==> config.mk <==
export PLATFORM = ihp-sg13g2
export DESIGN_NAME = io_uart_tx_port
export DESIGN_NICKNAME = d
export VERILOG_FILES = /design/src/rtl/io_uart_tx_port.sv
export SDC_FILE = /design/constraint.sdc
export NUM_CORES = 1
export LEC_CHECK = 0
export BUFFER_PORTS_ARGS = -buffer_cell sg13g2_buf_4
export CAP_MARGIN = 10
export CORE_MARGIN = 30
export CORE_UTILIZATION = 50
export DETAILED_ROUTE_END_ITERATION = 10
export PLACE_DENSITY = 0.8
export SYNTH_ARGS = -nofsm -noshare
export SYNTH_HDL_FRONTEND = slang
export SYNTH_SLANG_ARGS = --single-unit
export TNS_END_PERCENT = 30
==> constraint.sdc <==
create_clock -name clk -period 1.4 [get_ports clk]
set_clock_uncertainty 0.05 [all_clocks]
set_input_delay 0 -clock clk [delete_from_list [all_inputs] [get_ports clk]]
set_output_delay 0 -clock clk [all_outputs]
set_load 0.05 [all_outputs]
==> src/rtl/io_uart_tx_port.sv <==
// Memory-mapped UART 8N1 transmitter: stores on the I/O slot fill a small byte FIFO,
// which is drained onto the serial line; loads return a live status word.
module io_uart_tx_port #(
  parameter int CLKS_PER_BIT = 868,
  parameter int FIFO_DEPTH   = 4
) (
  input  logic        clk,
  input  logic        reset,
  input  logic        io_wEn,
  input  logic [31:0] io_data_in,
  output logic [31:0] io_data_out,
  output logic        tx,
  output logic        busy
);

  localparam int AW = $clog2(FIFO_DEPTH);
  localparam int CW = AW + 1;
  localparam int BW = $clog2(CLKS_PER_BIT);
  localparam logic [BW-1:0] BAUD_LAST = BW'(CLKS_PER_BIT - 1);
  localparam logic [CW-1:0] DEPTH_C   = CW'(FIFO_DEPTH);

  typedef enum logic [1:0] {IDLE, START, DATA, STOP} state_t;

  state_t         r_state;
  logic [7:0]     r_mem [FIFO_DEPTH];
  logic [AW-1:0]  r_wr_ptr;
  logic [AW-1:0]  r_rd_ptr;
  logic [CW-1:0]  r_count;
  logic           r_overrun;
  logic [BW-1:0]  r_baud;
  logic [2:0]     r_bit_idx;
  logic [7:0]     r_shift;
  logic           r_tx;
  logic           r_busy;

  logic w_full, w_empty, w_push, w_drop, w_clr, w_wrap, w_pop;

  assign w_full  = (r_count == DEPTH_C);
  assign w_empty = (r_count == '0);
  assign w_push  = io_wEn & ~io_data_in[31] & ~w_full;
  assign w_drop  = io_wEn & ~io_data_in[31] & w_full;
  assign w_clr   = io_wEn & io_data_in[31];
  assign w_wrap  = (r_baud == BAUD_LAST);
  // Pops look only at the registered count, so a byte is never popped on its write edge.
  assign w_pop   = ~w_empty & ((r_state == IDLE) | ((r_state == STOP) & w_wrap));

  assign tx          = r_tx;
  assign busy        = r_busy;
  assign io_data_out = {23'd0, 5'(r_count), r_overrun, w_full, w_empty, r_busy};

  always_ff @(posedge clk) begin
    if (w_push) r_mem[r_wr_ptr] <= io_data_in[7:0];
  end

  always_ff @(posedge clk) begin
    if (reset) begin
      r_state   <= IDLE;
      r_wr_ptr  <= '0;
      r_rd_ptr  <= '0;
      r_count   <= '0;
      r_overrun <= 1'b0;
      r_baud    <= '0;
      r_bit_idx <= '0;
      r_shift   <= '0;
      r_tx      <= 1'b1;
      r_busy    <= 1'b0;
    end else begin
      if (w_push) r_wr_ptr <= r_wr_ptr + AW'(1);
      if (w_pop)  r_rd_ptr <= r_rd_ptr + AW'(1);
      case ({w_push, w_pop})
        2'b10:   r_count <= r_count + CW'(1);
        2'b01:   r_count <= r_count - CW'(1);
        default: r_count <= r_count;
      endcase

      if (w_clr)       r_overrun <= 1'b0;
      else if (w_drop) r_overrun <= 1'b1;

      if (r_state == IDLE) r_baud <= '0;
      else                 r_baud <= w_wrap ? '0 : r_baud + BW'(1);

      case (r_state)
        IDLE: begin
          r_tx <= 1'b1;
          if (w_pop) begin
            r_shift <= r_mem[r_rd_ptr];
            r_state <= START;
            r_tx    <= 1'b0;
            r_busy  <= 1'b1;
          end
        end
        START: begin
          if (w_wrap) begin
            r_state   <= DATA;
            r_bit_idx <= '0;
            r_tx      <= r_shift[0];
          end
        end
        DATA: begin
          if (w_wrap) begin
            if (r_bit_idx == 3'd7) begin
              r_state <= STOP;
              r_tx    <= 1'b1;
            end else begin
              r_shift   <= r_shift >> 1;
              r_bit_idx <= r_bit_idx + 3'd1;
              r_tx      <= r_shift[1];
            end
          end
        end
        STOP: begin
          // Chain straight into the next start bit when more bytes are queued.
          if (w_wrap) begin
            if (w_pop) begin
              r_shift <= r_mem[r_rd_ptr];
              r_state <= START;
              r_tx    <= 1'b0;
            end else begin
              r_state <= IDLE;
              r_busy  <= 1'b0;
            end
          end
        end
        default: r_state <= IDLE;
      endcase
    end
  end

endmodule

==> results.md, run 1 <==
* Diode count at 0
* Drt pass-1 iters at 4
* Vias per cell at between 5 and 6
* Largest net degree at the start of global routing at 17
* Power, Total at 6.64 mW
* Register clock-pin slew on the reported worst setup and hold paths at approximately 30 ps
* NetSw at 1.59 mW
* Cells after Synth at 311
* Max-cap violation count at 0
* Register area at 0.00328 mm^2
* Slew @ Worst Pin at 554 ps
* Logic gate share of total power at 25.4%
* Share of post-route cells with drive strength above 1 at 13.7%
* Global Route Usage Sum at 4.68%
* Startpoint Class: flop
* Number of max-fanout violations in the final report at 1
* WL per Instance at around 22 um
* Synth warnings at 1
* CTS tree: done
* Syn Area/Cell at 19.9 um^2
* Count of different cell masters after synthesis at 35
* WP data arrival at 1490 ps
* Seq/Total Area, Yosys at 53.1%
* Final WL at ~9600 um
* Power per cell area at around 870 mW/mm^2
* Gr ovfl total at 0
* Synth top area share at a little over half
* Final worst setup slack at 76.1 ps
* Detailed router's first-iteration violation count at 75
* Post-DRT Antenna Nets at 0
* Clock buffer depth at 2
* Yosys top cell by area: dfrbpq_1
* P_int at 5.05 mW
* Area occupied by multi-input gates at ~0.0025 mm^2
* Worst stage delay on the critical path at 250 ps
* IO Count at 69
* Run status: finished, violations left
* WS Path Type: reg -> reg
* Peak VDD IR at between 0.007 and 0.008 V
* Final setup viols at 0
* Inst Count DP at 396
* Number of synthesized register bits at 67
* Final nets at 461
* N_taps at 0
* Starting Density at 50.9%
* TritonCTS Buffers at 17
* Main synth FF type: dfrbpq_1
* Failing checks: fanout limit
* Worst slack at placement at 79.3 ps
* GP Congestion at just under 0.5
* Critical Path Fanout Max at 7
* LEAKAGE at 334 nW
* Clock network power share at a little over a fifth
* Die extent in y at 171 um
* Final setup TNS at 0 ps
* Die W at between 150 and 200 um
* Sequential share of power at 52.8%
* CTS root buf: buf_4
* Htree depth at 4
* Min Tclk post-route at 1320 ps
* Hold crit path type: in -> reg
* Drt drc at 0
* DIE AREA at 0.0293 mm^2
* Vias in the first global route at 2446
* Post-DP HPWL at 7250 um
* Initial antenna violation count at 0
* F_max at between 700 and 800 MHz
* Crit share post-route at a little over nine tenths
* Fin. max-slew vios at 0
* P&R area growth vs syn at 22.9%
* Crit path top cell by count: mux2_1
* Cell Count, Final, Fillers Out at ~440
* Via count at 2285
* First-pass GRT wire length at 15400 um
* Required time worst endpoint at 1560 ps
* Sink Count at 67
* Slowest CP cell: dfrbpq_1
* Switching Fraction at 23.9%
* Slew HR at 77.9%
* Mapped Area at 0.00618 mm^2
* Area of the core at 0.0122 mm^2
* Unrepaired setup endpoints after global routing: false
* Top cells by area, synth: dfrbpq_1 (53%), mux2_1 (13%), buf_1 (4.9%)
* Number of fill cells at between 500 and 600
* Fin. Hold Viols at 0
* CP cell instances: nand4_1 -> nor4_1 -> a21o_1 -> mux2_1 -> mux2_1
* Clock Latency Late Sink at 330 ps
* Num rows at 29
* Critical Path Sink Type: flop
* # port buffers at 20
per-layer routing:
layer | track usage [%] | vias to the layer above | wire length [um] | share of wire, %
Metal1 | - | 1255 | - | -
Metal2 | 12.0 | 1000 | 5500 | 57
Metal3 | 7.21 | 30 | 3980 | 41
Metal4 | 0 | 0 | 117 | 1.2
Metal5 | 0 | - | 0 | 0
state kept, by name (all words and copies together) (netlist names), 2 cells and up, named ones only:
| signal | cells |
|---|---|
| r_baud | 10 |
| r_rd_ptr | 2 |
| r_count | 3 |
| r_mem | 32 |
| r_wr_ptr | 2 |
| r_bit_idx | 3 |
| r_state | 2 |
| r_shift | 8 |
kinds of logic after synthesis:
| kind of cell | share of synthesized area, % |
|---|---|
| buf+inv | 6.25 |
| xor+xnor | 3.29 |
| simple gates | 13.4 |
| flops | 53.1 |
| mux | 17.8 |
| other cells | 0.235 |
| compound gates | 5.93 |
path summary, 6_finish.rpt:
kind	startpoint	end	slack (ps)	depth (start not counted)
max	r_baud[0]$_SDFF_PP0_	r_count[2]$_SDFFE_PP0P_	80	5
min reg2reg	r_shift[4]$_SDFFE_PP0P_	r_shift[4]$_SDFFE_PP0P_	260	2
max reg2reg	r_baud[0]$_SDFF_PP0_	r_count[2]$_SDFFE_PP0P_	80	5
min	io_data_in[31]	r_wr_ptr[1]$_SDFFE_PP0P_	100	6
cell type report:
type / count / area share (%)
clock buffer: 17 / 5.16
multi-input combinational: 189 / 32.9
inverter: 9 / 0.645
clock inverter: 13 / 0.931
timing repair buffer: 50 / 8.38
sequential: 67 / 43.2
tie: 92 / 8.79
worst max-delay path: cells and delay by family, from the launching register on:
family | cells | cell delay [ps]
AND/OR/NAND/NOR | 2 | 330
flip-flops | 1 | 250
AO/OA/AOI/OAI | 1 | 250
multiplexers | 2 | 330
through the flow:
step / hold slack [ps] / utilization [%] / instance area [um^2]
floorplan: 66.8 / - / 6830
global route: 135 / 62.5 / 7600
global placement: 145 / 57.2 / 6950
finish: 96.5 / 62.5 / 7600
detailed placement: 151 / 57.2 / 6950
CTS: 83.1 / 62.5 / 7600
power groups by stage:
stage	clock [mW]	combinational, mW	sequential [mW]
2_1_floorplan	0	1.30	3.54
3_3_place_gp	0	1.62	3.52
3_5_place_dp	0	1.66	3.54
4_1_cts	1.47	1.69	3.51
5_1_grt	1.55	1.83	3.55
6_report	1.44	1.69	3.51
Yosys cell counts (5+ instances only):
cell type	count
nor2b_1	5
o21ai_1	7
xnor2_1	10
nand3_1	7
buf_1	42
dfrbpq_1	67
nand2_2	7
inv_1	9
nand2b_1	12
mux2_1	44
nand2_1	12
nor2_1	23
a21oi_1	12
mux4_1	8
a21oi_2	8
timing repair:
item,4_1_cts,5_1_grt
hold buffers,11,0
setup buffers,0,0
resized for setup,0,1
setup endpoints to repair,0,4
endpoints found under the hold margin,52,0
layout by cell type, fill, tap and decap left out, types with 2 or more instances in the layout:
cell            n
buf_8          17
buf_2           3
dfrbpq_1       67
a22oi_1         2
nand2b_1       12
or3_1           2
tiehi          67
and4_1          2
a21oi_1        12
xor2_1          4
nand4_1         4
o21ai_1         7
dlygate4sd3_1  11
mux4_1          8
nor2b_1         5
buf_4          22
nand3b_1        3
nand2_2         7
nor4_1          2
buf_1          14
a21oi_2         8
mux2_1         44
xnor2_1        10
tielo          25
nand3_1         7
nor2_1         23
nand2_1        12
inv_1          22
and2_1          3
a221oi_1        3
or2_1           3
Power figures use the tool's default switching activity.
==> run 2: changes to the inputs <==
Settings changed: CORE_ASPECT_RATIO from default to 1.75, CTS_BUF_LIST from default to sg13g2_buf_4 sg13g2_buf_8 sg13g2_buf_16, CTS_CLUSTER_SIZE from default to 7.
==> run 2 against run 1 <==
Compared with the run above: the flow still finishes with violations (fanout limit); largest cell class unchanged; die area up 1.8%; design area increased by 5.1%; clock-buffer cell count is the same.
==> results.md, run 2 (synthesis results as in run 1) <==
* Starting Density at roughly 52%
* Final worst setup slack at between 80 and 90 ps
* Postcts setup bufs at 0
* Slew HR at between 70 and 80%
* DR WL Metal3 at 3790 um
* Post-DP HPWL at between 7000 and 8000 um
* GP Congestion at 0.560
* Largest net degree at the start of global routing at 17
* TritonCTS Buffers at 17
* P&R area growth vs syn at 29.1%
* Global Route Usage Sum at under 10%
* Worst slack at placement at between 100 and 150 ps
* Reg-to-Reg Start: r_baud[1]$_SDFF_PP0_
* Htree depth at 4
* CTS tree: done
* WL per Instance at 22.8 um
* Power per cell area at 958 mW/mm^2
* Max reg flops at 32
* Final setup viols at 0
* Area of the core at 0.0120 mm^2
* First-pass GRT wire length at 15900 um
* Fin. max-slew vios at 0
* Peak VDD IR at 0.00752 V
* Share of post-route cells with drive strength above 1 at 14.1%
* Register with the most flip-flops: r_mem
* Fin. Hold Viols at 0
* Power, Total at between 7 and 8 mW
* Drt drc at 0
* Vias in the first global route at around 2.4k
* Die W at 144 um
* DP Area at 0.00698 mm^2
* Sink Count at 67
* Crit share post-route at 93.7%
* Drt pass-1 iters at 4
* Startpoint Class: flop
* GR peak layer: Metal2
* Commonest non-fill, non-tap cells in the layout: dfrbpq_1 (67), tiehi (67), mux2_1 (44)
* Critical Path Sink Type: flop
* Slew @ Worst Pin at 565 ps
* Gr ovfl total at 0
* LEAKAGE at 311 nW
* Vias per cell at 5.20
* Final nets at 464
* # port buffers at 20
* Die extent in y at 207 um
* Final Instance Area at 0.00798 mm^2
* Metal4 WL at 229 um
* DIE AREA at 0.0298 mm^2
* WS Path Type: reg -> reg
* Hold_sp: io_data_in[31]
* Max-cap violation count at 0
* IO Count at 69
* Clock buffer depth at 2
* CTS root buf: buf_8
* Metal4 GRT Util at 0%
* Num rows at 38
* Required time worst endpoint at 1520 ps
* Run status: finished, violations left
* Hold crit path type: in -> reg
* F_max at 763 MHz
* Crit. Startpoint: r_baud[1]$_SDFF_PP0_
* Hold WS at 164 ps
* Post-DRT Antenna Nets at 0
* Largest registers: r_mem x32, r_baud x10, r_shift x8
* WP data arrival at approximately 1400 ps
* Critical Path Fanout Max at 8
* Number of max-fanout violations in the final report at 1
* Metal2 wire length at 6010 um
* Final setup TNS at 0 ps
* Metal3 Resource Use GR at about 6.7%
* Min Tclk post-route at around 1300 ps
* Failing checks: fanout limit
* Unrepaired setup endpoints after global routing: false
* Metal2 Track Usage GR at 13.7%
* Clock Latency Late Sink at 290 ps
* N_taps at 0
* Via count at 2286
* Initial antenna violation count at 0
* Diode count at 0
* Final WL at 10000 um
* Register clock-pin slew on the reported worst setup and hold paths at 30 ps
* Detailed router's first-iteration violation count at 106
## run 2: changes by cell type in the layout (fill, tap and decap cells not counted), sizes merged
| cell | delta |
|---|---|
| buf | +3 |
## run 2: metrics by stage
step                instances  util [%]
global route              440      66.5
CTS                       440      66.5
detailed placement        399      58.2
global placement          399      58.2
floorplan                 401         -
finish                    440      66.5
## run 2: layer usage
layer	part of all wire (%)	up-vias
Metal1	-	1262
Metal2	60	984
Metal3	38	40
Metal4	2.3	0
Metal5	0	-
## run 2: area by class of cell
class,count,area [um^2]
fill,547,4020
tie,92,668
sequential,67,3280
timing repair buffer,53,660
inverter,9,49.0
clock inverter,13,70.8
multi-input combinational,189,2500
clock buffer,17,749
## run 2: worst max-delay path, cell delays in order, from the launching register on
cell,delay [ps]
dfrbpq_1,240
and4_1,210
nand4_1,150
a22oi_1,180
buf_2,130
buf_8,80
nand2b_1,80
a21oi_2,60
## run 2: repair_timing
action,in CTS,in global routing
hold endpoints to repair,57,0
endpoints found under the setup margin,0,9
hold buffers,11,0
resized for setup,0,2
## run 2: worst paths after layout
| path | end | slack, ps | cells after the start |
|---|---|---|---|
| max reg2reg | r_shift[5]$_SDFFE_PP0P_ | 90 | 7 |
| min reg2reg | r_shift[4]$_SDFFE_PP0P_ | 260 | 2 |
| max | r_shift[5]$_SDFFE_PP0P_ | 90 | 7 |
| min | r_wr_ptr[0]$_SDFFE_PP0P_ | 160 | 6 |
## run 2: power by group
| part | internal [mW] | switching (mW) |
|---|---|---|
| clock network | 1.73 | 0.678 |
| logic | 0.896 | 0.819 |
| registers | 3.29 | 0.221 |
| total | 5.92 | 1.72 |
==> run 3: changes to the inputs <==
Settings changed: CORE_ASPECT_RATIO 1.75 to default.
==> run 3 against run 2 <==
Compared with the run above: the flow still finishes with violations (fanout limit); core utilization fell by 1.0 points; design area fell by 0.25%; global-route usage fell by 0.13 points; flip-flop and latch count did not move; die area fell by 1.8%; hold slack got worse by 92 ps; clock power rose by 2%; via count rose by 0.35%; first-iteration DRC count fell by 14%; critical path type unchanged; largest cell class unchanged; highest routed layer unchanged.
==> results.md, run 3 (synthesis results as in run 1) <==
* Starting Density at 50.9%
* Inst Count DP at 396
* Required time worst endpoint at 1690 ps
* IO Count at 69
* Area of the core at 0.0122 mm^2
* Drt pass-1 iters at 4
* Die extent in y at 171 um
* GP Congestion at between 0.4 and 0.5
* Hold_sp: io_data_in[7]
* Min Tclk post-route at 1300 ps
* Fin. Hold Viols at 0
* Final Core Density at 65.5%
* N_taps at 0
* Share of post-route cells with drive strength above 1 at 13.7%
* Run status: finished, violations left
* Final nets at about 460
* Register with the most flip-flops: r_mem
* Die W at 171 um
* Fin. max-slew vios at 0
* Sink Count at 67
* Htree depth at 4
* Largest net degree at the start of global routing at 17
* Largest registers: r_mem x32, r_baud x10, r_shift x8
* Final setup viols at 0
* Hold path depth at 3
* Reg-to-Reg Start: r_baud[0]$_SDFF_PP0_
* P&R area growth vs syn at 28.8%
* Diode count at 0
* First-pass GRT wire length at 15500 um
* TritonCTS Buffers at 17
* Initial antenna violation count at 0
* Vias per cell at 5.24
* Detailed router's first-iteration violation count at 91
* LEAKAGE at 327 nW
* Failing checks: fanout limit
* Slew HR at 78.0%
* Post-DRT Antenna Nets at 0
* WL per Instance at 22.3 um
* Max-cap violation count at 0
* Slew @ Worst Pin at 552 ps
* Via count at 2294
* F_max at between 700 and 800 MHz
* Crit share post-route at 92.9%
* Critical R2R Capture: r_count[2]$_SDFFE_PP0P_
* Critical Path Fanout Max at 7
* Hold path endpoint: r_mem[0][7]$_DFFE_PP_
* Post-DP HPWL at 7250 um
* Peak VDD IR at 0.00847 V
* Vias in the first global route at around 2.5k
* Clock buffer depth at 2
* Num rows at 29
* DIE AREA at 0.0293 mm^2
* Number of max-fanout violations in the final report at 1
* Gr ovfl total at 0
* Final setup TNS at 0 ps
* Critical Path Sink Type: flop
* WP data arrival at between 1500 and 2000 ps
* WS Path Type: reg -> reg
* Cell Count, Final, Fillers Out at 438
* CTS root buf: buf_4
* Power per cell area at 962 mW/mm^2
* Drt drc at 0
* CTS tree: done
* Final WL at 9750 um
* Hold crit path type: in -> reg
* Commonest non-fill, non-tap cells in the layout: dfrbpq_1 (67), tiehi (67), mux2_1 (44)
* # port buffers at 20
* Startpoint Class: flop
* Unrepaired setup endpoints after global routing: false
* Global Route Usage Sum at 4.74%
* Max reg flops at 32
* R2r setup slk at around 99 ps
* R2r worst-path depth at 5
* Register clock-pin slew on the reported worst setup and hold paths at 30 ps
* Clock Latency Late Sink at roughly 460 ps
[run 3: changes by cell type in the layout (fill, tap and decap cells not counted)]
cell / change
buf_1: -2
buf_8: -1
nor2_1: +1
buf_2: -1
nor2_2: -1
buf_4: +1
dlygate4sd3_1: +1
[run 3: area by class of cell]
| type | count | area [um^2] |
|---|---|---|
| fill | 538 | 4190 |
| sequential | 67 | 3280 |
| multi-input combinational | 189 | 2500 |
| clock buffer | 17 | 740 |
| tie | 92 | 668 |
| timing repair buffer | 51 | 653 |
| clock inverter | 13 | 70.8 |
| inverter | 9 | 49.0 |
[run 3: per-stage QoR]
| stage | power [mW] | setup WS, ps | cell area, um^2 | hold WS, ps |
|---|---|---|---|---|
| floorplan | 4.84 | 25.3 | 6830 | 66.8 |
| CTS | 7.71 | 45.7 | 7960 | 62.3 |
| finish | 7.66 | 99.4 | 7960 | 72.1 |
| detailed placement | 5.20 | 79.3 | 6950 | 151 |
| global placement | 5.14 | 87.7 | 6950 | 145 |
| global route | 7.97 | 4.71 | 7960 | 45.4 |
[run 3: layer usage]
layer	up-vias	GRT usage [%]	wire length, um
Metal4	0	0	53
Metal3	16	7.25	4060
Metal5	-	0	0
Metal1	1258	-	-
Metal2	1020	12.3	5650
[run 3: critical path: stages, from the launching register on]
cell      delay, ps
dfrbpq_1        250
nand4_1         130
nor4_1          180
a21o_1          240
mux2_1          200
mux2_1          130
[run 3: repair_timing]
action	4_1_cts	5_1_grt
resized for setup	0	1
hold endpoints to repair	59	0
setup endpoints to repair	0	7
hold buffers	12	0
setup buffers	0	0
[run 3: how the worst max path moves through the flow]
stage	start	end	slack, ps	depth (start not counted)
floorplan	r_count[0]$_SDFFE_PP0P_	r_count[2]$_SDFFE_PP0P_	30	6
global placement	r_baud[0]$_SDFF_PP0_	r_count[2]$_SDFFE_PP0P_	90	5
detailed placement	r_baud[0]$_SDFF_PP0_	r_shift[3]$_SDFFE_PP0P_	80	6
CTS	r_baud[0]$_SDFF_PP0_	r_shift[3]$_SDFFE_PP0P_	50	6
global route	r_count[0]$_SDFFE_PP0P_	r_mem[2][3]$_DFFE_PP_	5	4
finish	r_baud[0]$_SDFF_PP0_	r_count[2]$_SDFFE_PP0P_	100	5
[run 3: power by group]
group | total [mW] | switching [mW] | internal [mW]
clock network | 2.47 | 0.693 | 1.77
logic | 1.69 | 0.812 | 0.877
registers | 3.51 | 0.219 | 3.29
total | 7.66 | 1.72 | 5.94
